### src/rtl/pack_pkg.sv
// rtl/pack_pkg.sv - shared framing constants and FSM state type for the Pack/Unpack pair
//
// Holds the packet geometry (payload bits, output word width), the sync word
// and its length, and the two-state receiver enum. The transmit-side Pack
// block uses the same definitions so both ends agree on framing.
package pack_pkg;

  localparam int SIZE_BIT_PACK = 1976;
  localparam int SIZE_OUTPUT_BIT = 8;
  localparam int SIZE_PREAMBLE = 32;
  localparam logic [31:0] PREAMBLE = 32'hCF80AA31;

  typedef enum logic {
    SEARCH  = 1'b0,
    RECEIVE = 1'b1
  } state_t;

  // Counter width that never collapses to zero bits for a count of 1.
  function automatic int cnt_width(input int n);
    return (n > 1) ? $clog2(n) : 1;
  endfunction

endpackage

### src/rtl/unpack_if.sv
// rtl/unpack_if.sv - serial-in / word-out handshake bundle for the unpack block
//
// Serial side : i_data, i_valid_input (driver -> unpack), o_ready (unpack -> driver)
// Word side   : o_data, o_valid, o_last (unpack -> sink), i_ready_output (sink -> unpack)
// Status      : o_sync, high while payload of a locked packet is being received
// slave modport is the unpack block; master modport is whatever drives and sinks it.
interface unpack_if #(
  parameter int SIZE_OUTPUT_BIT = pack_pkg::SIZE_OUTPUT_BIT
);

  logic                       i_data;
  logic                       i_valid_input;
  logic                       o_ready;
  logic [SIZE_OUTPUT_BIT-1:0] o_data;
  logic                       o_valid;
  logic                       i_ready_output;
  logic                       o_last;
  logic                       o_sync;

  modport slave (
    input  i_data, i_valid_input, i_ready_output,
    output o_ready, o_data, o_valid, o_last, o_sync
  );

  modport master (
    output i_data, i_valid_input, i_ready_output,
    input  o_ready, o_data, o_valid, o_last, o_sync
  );

endinterface

### src/rtl/preamble_detector.sv
// rtl/preamble_detector.sv - sliding sync-word window with clear and same-cycle match
//
// Ports:
//   i_clk, i_reset_n : clock, asynchronous active-low reset
//   i_shift          : a serial bit is consumed this cycle while searching
//   i_bit            : that serial bit (shifted into the window LSB)
//   i_clear          : zero the window (end of packet)
//   o_match          : window including this cycle's bit equals PREAMBLE
module preamble_detector #(
  parameter int                       SIZE_PREAMBLE = pack_pkg::SIZE_PREAMBLE,
  parameter logic [SIZE_PREAMBLE-1:0] PREAMBLE      = pack_pkg::PREAMBLE
) (
  input  logic i_clk,
  input  logic i_reset_n,
  input  logic i_shift,
  input  logic i_bit,
  input  logic i_clear,
  output logic o_match
);

  logic [SIZE_PREAMBLE-1:0] window;
  logic [SIZE_PREAMBLE-1:0] window_next;

  assign window_next = {window[SIZE_PREAMBLE-2:0], i_bit};

  // Compare against the post-shift value so the match is seen on the cycle
  // the final preamble bit arrives, not one cycle later.
  assign o_match = i_shift && (window_next == PREAMBLE);

  always_ff @(posedge i_clk or negedge i_reset_n) begin
    if (!i_reset_n) begin
      window <= '0;
    end else if (i_clear) begin
      window <= '0;
    end else if (i_shift) begin
      window <= window_next;
    end
  end

endmodule

### src/rtl/unpack.sv
// rtl/unpack.sv - serial bitstream deframer: preamble lock, then MSB-first word assembly
//
// Ports:
//   i_clk     : clock, rising edge
//   i_reset_n : asynchronous active-low reset
//   bus       : unpack_if.slave - serial input handshake, word output handshake,
//               o_last on the final word of a packet, o_sync while locked
// SEARCH hunts for PREAMBLE bit by bit; RECEIVE collects SIZE_BIT_PACK payload
// bits into SIZE_OUTPUT_BIT-bit words, then returns to SEARCH with a clean window.
module unpack #(
  parameter int                       SIZE_BIT_PACK   = pack_pkg::SIZE_BIT_PACK,
  parameter int                       SIZE_OUTPUT_BIT = pack_pkg::SIZE_OUTPUT_BIT,
  parameter int                       SIZE_PREAMBLE   = pack_pkg::SIZE_PREAMBLE,
  parameter logic [SIZE_PREAMBLE-1:0] PREAMBLE        = pack_pkg::PREAMBLE
) (
  input  logic    i_clk,
  input  logic    i_reset_n,
  unpack_if.slave bus
);

  import pack_pkg::*;

  localparam int NUM_WORDS  = SIZE_BIT_PACK / SIZE_OUTPUT_BIT;
  localparam int BIT_CNT_W  = cnt_width(SIZE_OUTPUT_BIT);
  localparam int WORD_CNT_W = cnt_width(NUM_WORDS);
  localparam logic [BIT_CNT_W-1:0]  LAST_BIT  = BIT_CNT_W'(SIZE_OUTPUT_BIT - 1);
  localparam logic [WORD_CNT_W-1:0] LAST_WORD = WORD_CNT_W'(NUM_WORDS - 1);

  state_t                     state;
  logic                       ready_en;
  logic [SIZE_OUTPUT_BIT-1:0] shreg;
  logic [SIZE_OUTPUT_BIT-1:0] word_next;
  logic [BIT_CNT_W-1:0]       bit_cnt;
  logic [WORD_CNT_W-1:0]      word_cnt;
  logic                       slot_free;
  logic                       stall;
  logic                       consume;
  logic                       out_xfer;
  logic                       word_done;
  logic                       last_done;
  logic                       match;

  // A slot being drained this very cycle counts as free, so the sink
  // accepting a word never costs an input bubble.
  assign slot_free = !bus.o_valid || bus.i_ready_output;
  assign stall     = (state == RECEIVE) && (bit_cnt == LAST_BIT) && !slot_free;

  // ready_en keeps o_ready low through reset and lets it rise on the
  // first edge afterwards.
  assign bus.o_ready = ready_en && !stall;

  assign consume   = bus.i_valid_input && bus.o_ready;
  assign out_xfer  = bus.o_valid && bus.i_ready_output;
  assign word_next = {shreg[SIZE_OUTPUT_BIT-2:0], bus.i_data};
  assign word_done = consume && (state == RECEIVE) && (bit_cnt == LAST_BIT);
  assign last_done = word_done && (word_cnt == LAST_WORD);

  // The window only moves while searching, so payload that happens to
  // contain the sync word cannot restart framing mid-packet.
  preamble_detector #(
    .SIZE_PREAMBLE(SIZE_PREAMBLE),
    .PREAMBLE     (PREAMBLE)
  ) u_detector (
    .i_clk    (i_clk),
    .i_reset_n(i_reset_n),
    .i_shift  (consume && (state == SEARCH)),
    .i_bit    (bus.i_data),
    .i_clear  (last_done),
    .o_match  (match)
  );

  always_ff @(posedge i_clk or negedge i_reset_n) begin
    if (!i_reset_n) begin
      state       <= SEARCH;
      ready_en    <= 1'b0;
      shreg       <= '0;
      bit_cnt     <= '0;
      word_cnt    <= '0;
      bus.o_data  <= '0;
      bus.o_valid <= 1'b0;
      bus.o_last  <= 1'b0;
      bus.o_sync  <= 1'b0;
    end else begin
      ready_en <= 1'b1;

      // Drain first; a load later in this block overrides it.
      if (out_xfer) begin
        bus.o_valid <= 1'b0;
        bus.o_last  <= 1'b0;
      end

      case (state)
        SEARCH: begin
          if (match) begin
            state      <= RECEIVE;
            bus.o_sync <= 1'b1;
            bit_cnt    <= '0;
            word_cnt   <= '0;
          end
        end
        RECEIVE: begin
          if (consume) begin
            shreg <= word_next;
            if (word_done) begin
              bit_cnt     <= '0;
              bus.o_data  <= word_next;
              bus.o_valid <= 1'b1;
              bus.o_last  <= last_done;
              if (last_done) begin
                state      <= SEARCH;
                bus.o_sync <= 1'b0;
                word_cnt   <= '0;
              end else begin
                word_cnt <= word_cnt + 1'b1;
              end
            end else begin
              bit_cnt <= bit_cnt + 1'b1;
            end
          end
        end
      endcase
    end
  end

endmodule

### src/flat_wrapper.sv
// flat-port wrapper written by rule: the top's interface ports become plain ports
module unpack_flat import pack_pkg::*;
#(
  parameter int                       SIZE_BIT_PACK   = pack_pkg::SIZE_BIT_PACK,
  parameter int                       SIZE_OUTPUT_BIT = pack_pkg::SIZE_OUTPUT_BIT,
  parameter int                       SIZE_PREAMBLE   = pack_pkg::SIZE_PREAMBLE,
  parameter logic [SIZE_PREAMBLE-1:0] PREAMBLE        = pack_pkg::PREAMBLE
)
  (i_clk, i_reset_n, bus_i_data, bus_i_valid_input, bus_i_ready_output, bus_o_ready, bus_o_data, bus_o_valid, bus_o_last, bus_o_sync);
  unpack_if #(.SIZE_OUTPUT_BIT(SIZE_OUTPUT_BIT)) bus_i ();
  input  logic i_clk;
  input  logic i_reset_n;
  input wire logic [$bits(bus_i.i_data)-1:0] bus_i_data;
  input wire logic [$bits(bus_i.i_valid_input)-1:0] bus_i_valid_input;
  input wire logic [$bits(bus_i.i_ready_output)-1:0] bus_i_ready_output;
  output wire logic [$bits(bus_i.o_ready)-1:0] bus_o_ready;
  output wire logic [$bits(bus_i.o_data)-1:0] bus_o_data;
  output wire logic [$bits(bus_i.o_valid)-1:0] bus_o_valid;
  output wire logic [$bits(bus_i.o_last)-1:0] bus_o_last;
  output wire logic [$bits(bus_i.o_sync)-1:0] bus_o_sync;
  assign bus_i.i_data = bus_i_data;
  assign bus_i.i_valid_input = bus_i_valid_input;
  assign bus_i.i_ready_output = bus_i_ready_output;
  assign bus_o_ready = bus_i.o_ready;
  assign bus_o_data = bus_i.o_data;
  assign bus_o_valid = bus_i.o_valid;
  assign bus_o_last = bus_i.o_last;
  assign bus_o_sync = bus_i.o_sync;
  unpack #(.SIZE_BIT_PACK(SIZE_BIT_PACK), .SIZE_OUTPUT_BIT(SIZE_OUTPUT_BIT), .SIZE_PREAMBLE(SIZE_PREAMBLE), .PREAMBLE(PREAMBLE)) u_core (.i_clk(i_clk), .i_reset_n(i_reset_n), .bus(bus_i));
endmodule
### config.mk
export PLATFORM = ihp-sg13g2
export DESIGN_NAME = unpack_flat
export DESIGN_NICKNAME = d
export VERILOG_FILES = /design/src/rtl/pack_pkg.sv /design/src/rtl/unpack_if.sv /design/src/rtl/preamble_detector.sv /design/src/rtl/unpack.sv /design/src/flat_wrapper.sv
export SDC_FILE = /design/constraint.sdc
export NUM_CORES = 1
export LEC_CHECK = 0
export ABC_CLOCK_PERIOD_IN_PS = 1500
export BUFFER_PORTS_ARGS = -buffer_cell sg13g2_buf_2
export CAP_MARGIN = 40
export CORE_ASPECT_RATIO = 0.5
export CORE_MARGIN = 25
export CORE_UTILIZATION = 59
export CTS_CLUSTER_DIAMETER = 120
export DETAILED_ROUTE_END_ITERATION = 7
export GPL_ROUTABILITY_DRIVEN = 1
export PLACE_DENSITY = 0.83
export SLEW_MARGIN = 20
export SYNTH_ARGS = -nofsm -noshare
export SYNTH_HDL_FRONTEND = slang
export SYNTH_SLANG_ARGS = --single-unit
### constraint.sdc
create_clock -name i_clk -period 1.5 [get_ports i_clk]
set_input_delay 0.075 -clock i_clk [delete_from_list [all_inputs] [get_ports i_clk]]
set_output_delay 0.075 -clock i_clk [all_outputs]
set_load 0.02 [all_outputs]
### ihp-sg13g2_excerpts/config.mk
# From ihp-sg13g2/config.mk (excerpt)
# A value set with ?= is a default, which the design's own settings replace.
export DONT_USE_CELLS += \
sg13g2_lgcp_1 \
sg13g2_sighold \
sg13g2_slgcp_1 \
sg13g2_dfrbp_2
export IO_PLACER_V ?= Metal2
export IO_PLACER_H ?= Metal3
export CORE_MARGIN ?= 17.5
export PLACE_DENSITY ?= 0.65
export MIN_ROUTING_LAYER    ?= Metal2
export MAX_ROUTING_LAYER    ?= Metal5
### ihp-sg13g2_excerpts/tech.lef
# From ihp-sg13g2/lef/sg13g2_tech.lef (excerpt)
LAYER Metal1
  TYPE ROUTING ;
  DIRECTION HORIZONTAL ;
  PITCH 0.42 ;
  WIDTH 0.16 ;
END Metal1
LAYER Metal2
  TYPE ROUTING ;
  DIRECTION VERTICAL ;
  PITCH 0.48 ;
  WIDTH 0.20 ;
END Metal2
LAYER Metal3
  TYPE ROUTING ;
  DIRECTION HORIZONTAL ;
  PITCH 0.42 ;
  WIDTH 0.20 ;
END Metal3
LAYER Metal4
  TYPE ROUTING ;
  DIRECTION VERTICAL ;
  PITCH 0.48 ;
  WIDTH 0.20 ;
END Metal4
LAYER Metal5
  TYPE ROUTING ;
  DIRECTION HORIZONTAL ;
  PITCH 0.42 ;
  WIDTH 0.20 ;
END Metal5
# From ihp-sg13g2/lef/sg13g2_stdcell.lef (excerpt)
SITE CoreSite
  CLASS CORE ;
  SIZE 0.48 BY 3.78 ;
END CoreSite
### ihp-sg13g2_excerpts/setRC.tcl
# From ihp-sg13g2/setRC.tcl (excerpt)
# Resistance in kohm and capacitance in pF, per um of wire. Final timing uses extracted values instead.
set_layer_rc -layer Metal2 -resistance 2.53519E-03 -capacitance 1.69121E-04
set_layer_rc -layer Metal3 -resistance 1.54329E-03 -capacitance 1.82832E-04
set_layer_rc -layer Metal4 -resistance 6.31424E-04 -capacitance 1.66454E-04
set_layer_rc -layer Metal5 -resistance 6.84051E-04 -capacitance 8.57431E-05
set_wire_rc -signal -resistance 2.07259E-03 -capacitance 1.73072E-04
set_wire_rc -clock -resistance 2.48603E-03 -capacitance 1.44812E-04
### ihp-sg13g2_excerpts/cells.lib
/* Parts of the Liberty data used for synthesis and timing (excerpt, values as in the source).
   Cells: for some kinds of gate, the type with the most total area after synthesis. It also covers
   part of the worst setup path after synthesis. Some of that path's arcs have their delay table,
   with only the index points near the path's slews and loads. The other tables are samples, cut to
   their first index points. Other cells, attributes and tables are omitted. */
/* ihp-sg13g2/lib/sg13g2_stdcell_typ_1p20V_25C.lib */
library (sg13g2_stdcell_typ_1p20V_25C) {
  delay_model : table_lookup;
  capacitive_load_unit (1,pf);
  leakage_power_unit : "1pW";
  time_unit : "1ns";
  voltage_unit : "1V";
  input_threshold_pct_fall : 50;
  input_threshold_pct_rise : 50;
  nom_temperature : 25;
  nom_voltage : 1.2;
  output_threshold_pct_fall : 50;
  output_threshold_pct_rise : 50;
  slew_lower_threshold_pct_fall : 20;
  slew_lower_threshold_pct_rise : 20;
  slew_upper_threshold_pct_fall : 80;
  slew_upper_threshold_pct_rise : 80;
  operating_conditions (sg13g2_stdcell_typ_1p20V_25C) {
    process : 1;
    temperature : 25;
    voltage : 1.2;
  }
  power_lut_template (POWER_7x7ds1) {
    variable_1 : input_transition_time;
    variable_2 : total_output_net_capacitance;
  }
  lu_table_template (TIMING_DELAY_7x7ds1) {
    variable_1 : input_net_transition;
    variable_2 : total_output_net_capacitance;
  }
  power_lut_template (passive_POWER_7x1ds1) {
    variable_1 : input_transition_time;
  }
  cell (sg13g2_buf_1) {
    area : 7.2576;
    pin (X) {
      direction : "output";
      function : "A";
      timing () {
        related_pin : "A";
        timing_sense : positive_unate;
        timing_type : combinational;
        cell_fall (TIMING_DELAY_7x7ds1) {
          index_1 ("0.0186, 0.0966, 0.174");
          index_2 ("0.0234, 0.039, 0.0648");
          values ( \
            "0.107891, 0.142774, 0.200168", \
            "0.142136, 0.177085, 0.234525", \
            "0.163464, 0.198522, 0.256115" \
          );
        }
      }
    }
    pin (A) {
      direction : "input";
      capacitance : 0.00226339;
    }
  }
  cell (sg13g2_dfrbpq_1) {
    area : 48.9888;
    cell_leakage_power : 510.516;
    pin (Q) {
      direction : "output";
      function : "IQ";
      timing () {
        related_pin : "CLK";
        timing_sense : non_unate;
        timing_type : rising_edge;
        cell_fall (TIMING_DELAY_7x7ds1) {
          index_1 ("0.0186, 0.0966");
          index_2 ("0.0234, 0.039");
          values ( \
            "0.209118, 0.243731", \
            "0.246853, 0.281603" \
          );
        }
      }
    }
    pin (CLK) {
      direction : "input";
      capacitance : 0.00276968;
      internal_power () {
        rise_power (passive_POWER_7x1ds1) {
          index_1 ("0.0186, 0.0966");
          values ( \
            "0.0110468, 0.0106605" \
          );
        }
      }
    }
    pin (D) {
      direction : "input";
      capacitance : 0.00141962;
    }
    pin (RESET_B) {
      direction : "input";
      capacitance : 0.00508666;
    }
    ff (IQ,IQN) {
      clear : "RESET_B'";
      clocked_on : "CLK";
      next_state : "D";
    }
  }
  cell (sg13g2_mux2_1) {
    area : 18.144;
    cell_leakage_power : 246.339;
    pin (X) {
      direction : "output";
      function : "(!S*A0)+(S*A1)";
    }
    pin (A0) {
      direction : "input";
      capacitance : 0.00278055;
    }
    pin (A1) {
      direction : "input";
      capacitance : 0.00288461;
    }
    pin (S) {
      direction : "input";
      capacitance : 0.00505031;
    }
  }
  cell (sg13g2_nand2_1) {
    area : 7.2576;
    cell_leakage_power : 81.2456;
    pin (Y) {
      direction : "output";
      function : "!(A*B)";
      timing () {
        related_pin : "B";
        timing_sense : negative_unate;
        timing_type : combinational;
        cell_rise (TIMING_DELAY_7x7ds1) {
          index_1 ("0.0966, 0.174, 0.3294");
          index_2 ("0.001, 0.0234");
          values ( \
            "0.0522366, 0.133473", \
            "0.0659379, 0.1681", \
            "0.0840519, 0.222351" \
          );
        }
      }
      internal_power () {
        related_pin : "B";
        rise_power (POWER_7x7ds1) {
          index_1 ("0.0186, 0.0966");
          index_2 ("0.001, 0.0234");
          values ( \
            "0.00191815, 0.00206323", \
            "0.00176814, 0.00192937" \
          );
        }
      }
    }
    pin (A) {
      direction : "input";
      capacitance : 0.00288593;
    }
    pin (B) {
      direction : "input";
      capacitance : 0.00297812;
    }
  }
  cell (sg13g2_nor2b_1) {
    area : 9.072;
    pin (Y) {
      direction : "output";
      function : "!(A+!B_N)";
      timing () {
        related_pin : "B_N";
        timing_sense : positive_unate;
        timing_type : combinational;
        cell_fall (TIMING_DELAY_7x7ds1) {
          index_1 ("0.0186, 0.0966, 0.174");
          index_2 ("0.001, 0.0234, 0.039");
          values ( \
            "0.0589287, 0.112919, 0.147915", \
            "0.0923238, 0.147495, 0.182569", \
            "0.113054, 0.169206, 0.204346" \
          );
        }
      }
    }
    pin (A) {
      direction : "input";
      capacitance : 0.00292348;
    }
    pin (B_N) {
      direction : "input";
      capacitance : 0.00226593;
    }
  }
  cell (sg13g2_o21ai_1) {
    area : 9.072;
    cell_leakage_power : 126.64;
    pin (Y) {
      direction : "output";
      function : "!((A1+A2)*B1)";
      timing () {
        related_pin : "A2";
        timing_sense : negative_unate;
        timing_type : combinational;
        cell_fall (TIMING_DELAY_7x7ds1) {
          index_1 ("0.0186, 0.0966");
          index_2 ("0.001, 0.0234");
          values ( \
            "0.0393224, 0.133673", \
            "0.0625656, 0.168741" \
          );
        }
      }
    }
    pin (A1) {
      direction : "input";
      capacitance : 0.00337155;
    }
    pin (A2) {
      direction : "input";
      capacitance : 0.0033406;
    }
    pin (B1) {
      direction : "input";
      capacitance : 0.00320963;
    }
  }
}
# Use of the excerpt's cells after synthesis
# synth_cell_usage
cell	n	area_um2
dfrbpq_1	62	3037.3
nand2_1	77	558.8
o21ai_1	50	453.6
mux2_1	15	272.2
buf_1	4	29.0
nor2b_1	1	9.1
types not in the excerpt (18)	77	762.0
total	286	5122.0

# Slew, load and delay along the worst setup path after synthesis
# OpenSTA, ideal clock, no wires.
# synth_path_start
path_type	register to register
launch_clock_arrival_ns	0.0000
# synth_path_arcs
cell	pins	edge_in_out	input_transition_ns	fanout	load_cap_pF	cell_delay_ns	out_arrival_ns
dfrbpq_1	CLK->Q	rise->fall	0.0000	4	0.0280	0.2103	0.2103
nor2b_1	B_N->Y	fall->fall	0.0923	2	0.0060	0.1029	0.3131
nor4_1	A->Y	fall->rise	0.0345	2	0.0062	0.1836	0.4968
nand4_1	C->Y	rise->fall	0.1678	4	0.0096	0.1946	0.6913
buf_1	A->X	fall->fall	0.1621	10	0.0272	0.1688	0.8601
buf_1	A->X	fall->fall	0.0927	10	0.0289	0.1528	1.0129
nand2_1	B->Y	fall->rise	0.0967	1	0.0035	0.0614	1.0743
o21ai_1	A2->Y	rise->fall	0.0435	1	0.0014	0.0486	1.1229
# synth_path_end
arrival_time_ns	1.1229
t_required_ns	1.3766
setup_slack_ns	0.2537

==> impl_metrics.csv <==
group,metric,value,unit
cells_and_area,n_fill_cell,346,
cells_and_area,diodes,0,
sta,drv_fanout,1,
pwr,peakVddDrop,8.78,mV
routing,drc_errors,0,
logic_synthesis,synth_area,5120,um2
sta,rsz0062_at_grt,"false",
place,gp_congestion,0.484,
logic_synthesis,yosysSeqAreaShare,0.593,
job,drv_cap,0,
routing,postRouteAntennaNets,0,
clock_tree,cts_setup_buffers,0,
floorplan,rows,17,
routing,vias_per_cell,6.42,
sta,hold_viol_final,0,
logic_synthesis,synth.avg_cell_area,17.9,um2
routing,routed_wl,8270,um
clock_tree,clk_pin_slew,0.03,ns
global_routing,grt_max_degree,17,
worst_setup_path,cp_max_fo,6,
logic_synthesis,synth_cell_types,24,
worst_setup_path,cp.required,1.71,ns
global_routing,grt-ovfl-total,0,
clock_tree,cts_sinks,62,
floorplan,die_w,182,um
routing,avgRoutedWirePerCell,23.5,um
cells_and_area,final_cells,352,
cells_and_area,syn_to_final_growth,15.9,%
floorplan,initial_utilization,0.608,
routing,vias,2261,
worst_setup_path,setup.worst_path.class,"reg -> reg",
global_routing,grt_pass1_vias,2241,
clock_tree,clkLatencyLatePin,0.33,ns
floorplan,die_area,21100,um2
floorplan,tapCellCount,0,
sta,worst_pin_slew,0.318,ns
cells_and_area,multi_input_area,1930,um2
logic_synthesis,synth.ff_latch_count,62,
clock_tree,cts_made_buffers,17,
place,dp_hpwl,6100,um
sta,slew_headroom,0.873,
sta,fmax,0.723,GHz
hold_path,worstHoldPathType,"reg -> reg",
worst_setup_path,path_delay_family,"simple AND/OR/NAND/NOR gates",
cells_and_area,finalNetCount,357,
cells_and_area,drive_above_1_share,0.111,
place,placed_cells,329,
routing,initialDrtViolationCount,133,
worst_setup_path,crit_chain,"or4_1, nor4_1, and4_2, a21oi_2, buf_1, o21ai_1, o21ai_1",
sta,fin_crit_sh,0.921,
clock_tree,cts_tree,"built",
place,portBuffers,16,
sta,fin_crit,1.38,ns
clock_tree,cts_max_level,4,
clock_tree,cts_root_buf,"buf_4",
worst_setup_path,end_kind,"flop",
logic_synthesis,ys.warnings.count,1,
logic_synthesis,netlist_instances,286,
worst_setup_path,worstPathBufferInverterCount,1,
floorplan,die_h,116,um
floorplan,ios,17,
worst_setup_path,arrival,1.59,ns
worst_setup_path,path_common_cell,"o21ai_1",
cells_and_area,seqCellArea,3040,um2
logic_synthesis,synth_nets,291,
sta,slew_viol_final,0,
sta,finalSetupTns,0,ns
run_status,status,"finished with violations",
global_routing,grtUsageTotal,0.0559,
worst_setup_path,critical_path.max_stage_delay,0.26,ns
floorplan,coreArea,8420,um2
clock_tree,clockBufferDepth,2,
routing,dr.pass1.iters,4,
worst_setup_path,critical_path.slowest_cell,"and4_2",
worst_setup_path,cp-start-kind,"flop",
sta,finClkSkew,0.00369,ns
sta,setup_viol,0,
pwr,p_leak,199,nW
pwr,p_per_area,639,nW/um2
global_routing,grt_pass1_wl,13700,um
global_routing,antenna_found_initial,0,
run_status,violations,"fanout limit",
[path summary, 6_finish.rpt]
path	endpoint	startpoint	slack, ns	depth (start not counted)
worst min register to register	u_core.bus.o_sync	u_core.bus.o_sync	0.29	2
worst max-delay path	u_core.word_cnt[2]	u_core.u_detector.window[20]	0.12	7
worst max register to register	u_core.word_cnt[2]	u_core.u_detector.window[20]	0.12	7
max in group asynchronous	u_core.u_detector.window[22]	i_reset_n	0.64	4
worst min-delay path	u_core.bus.o_sync	u_core.bus.o_sync	0.29	2
min in group asynchronous	u_core.word_cnt[1]	i_reset_n	0.32	2
[placed cells by master (no fill, tap or decap), drive strengths merged]
cell         instances
nor2b                1
and3                 4
a21oi                7
dlygate4sd3          4
nand2b               9
a21o                 3
nand2               77
dfrbpq              62
nor4                 5
or4                  4
nor2                 2
a22oi                1
nor3                 2
nand3                7
o21ai               50
nand4                8
and4                 3
mux2                15
and2                 2
tiehi                1
buf                 74
or2                  2
inv                  9
[flip-flops by register name (all words and copies together) (netlist names)]
signal	flops
u_core.shreg	7
u_core.ready_en	1
u_core.bit_cnt	3
u_core.u_detector.window	31
u_core.bus.o_valid	1
u_core.bus.o_last	1
u_core.state	1
u_core.bus.o_data	8
u_core.bus.o_sync	1
u_core.word_cnt	8
[through the flow]
| stage | utilization | power, mW | worst slack, ns | hold WS (ns) | cell area (um2) |
|---|---|---|---|---|---|
| 3_5_place_dp | 0.648 | 2.56 | 0.102 | 0.282 | 5450 |
| 2_1_floorplan | - | 2.49 | 0.254 | 0.172 | 5120 |
| 4_1_cts | 0.703 | 3.81 | 0.0999 | 0.291 | 5920 |
| 6_report | 0.705 | 3.79 | 0.118 | 0.293 | 5940 |
| 3_3_place_gp | 0.648 | 2.54 | 0.119 | 0.274 | 5450 |
| 5_1_grt | 0.705 | 3.92 | 0.0102 | 0.298 | 5940 |
[worst register-to-register path: cells and delay by family, from the launching register on]
kind                   cells  stage delay (ns)
AO/OA/AOI/OAI              3             0.28
buffers and inverters      1             0.13
AND/OR/NAND/NOR            3             0.67
flip-flops                 1             0.19
[routing by layer]
metal	wire, um	global-route usage	part of all wire	up-vias
Metal3	3290	0.0799	0.40	68
Metal1	-	-	-	1166
Metal2	4620	0.152	0.56	1027
Metal4	362	0.000420	0.044	0
Metal5	0	0	0	-
[layout make-up]
type / instances / share of cell area
Multi-Input combinational cell: 202 / 0.325
Tie cell: 1 / 0.00122
Clock buffer: 17 / 0.0660
Sequential cell: 62 / 0.512
Timing Repair Buffer: 61 / 0.0874
Inverter: 7 / 0.00642
Clock inverter: 2 / 0.00183
[where the power goes]
part | total, mW | switching [mW] | internal, mW
Combinational | 0.157 | 0.0924 | 0.0641
Sequential | 2.39 | 0.0430 | 2.35
Clock | 1.25 | 0.442 | 0.805
Total | 3.79 | 0.578 | 3.22
[synth_stat cells]
cell | number | area (um2)
nand2_1 | 77 | 559
dfrbpq_1 | 62 | 3040
buf_2 | 10 | 90.7
nand3_1 | 7 | 63.5
a21o_1 | 3 | 38.1
or4_1 | 4 | 58.1
o21ai_1 | 50 | 454
a21oi_1 | 6 | 54.4
tiehi | 1 | 7.26
inv_1 | 7 | 38.1
nor4_1 | 5 | 54.4
nor2b_1 | 1 | 9.07
or2_1 | 2 | 18.1
nor2_1 | 2 | 14.5
and2_1 | 2 | 18.1
buf_1 | 4 | 29.0
nand4_1 | 8 | 87.1
nor3_1 | 2 | 18.1
nand2b_1 | 9 | 81.6
and4_1 | 3 | 43.5
a22oi_1 | 1 | 10.8
and3_1 | 4 | 50.8
a21oi_2 | 1 | 14.5
mux2_1 | 15 | 272
[cell families (layout without fill, tap and decap cells)]
| group | Yosys count | in the layout | synth area share |
|---|---|---|---|
| buffers and inverters | 21 | 87 | 0.0308 |
| other | 1 | 1 | 0.00142 |
| AO/OA/AOI/OAI | 61 | 61 | 0.112 |
| multiplexers | 15 | 15 | 0.0531 |
| flip-flops | 62 | 62 | 0.593 |
| AND/OR/NAND/NOR | 126 | 126 | 0.210 |
[what timing repair did]
item,4_1_cts,5_1_grt
endpoints found under the setup margin,0,15
resized for setup,0,3
endpoints found under the hold margin,8,0
hold buffers,4,0
Note: power is estimated with default switching activity, not from simulation.
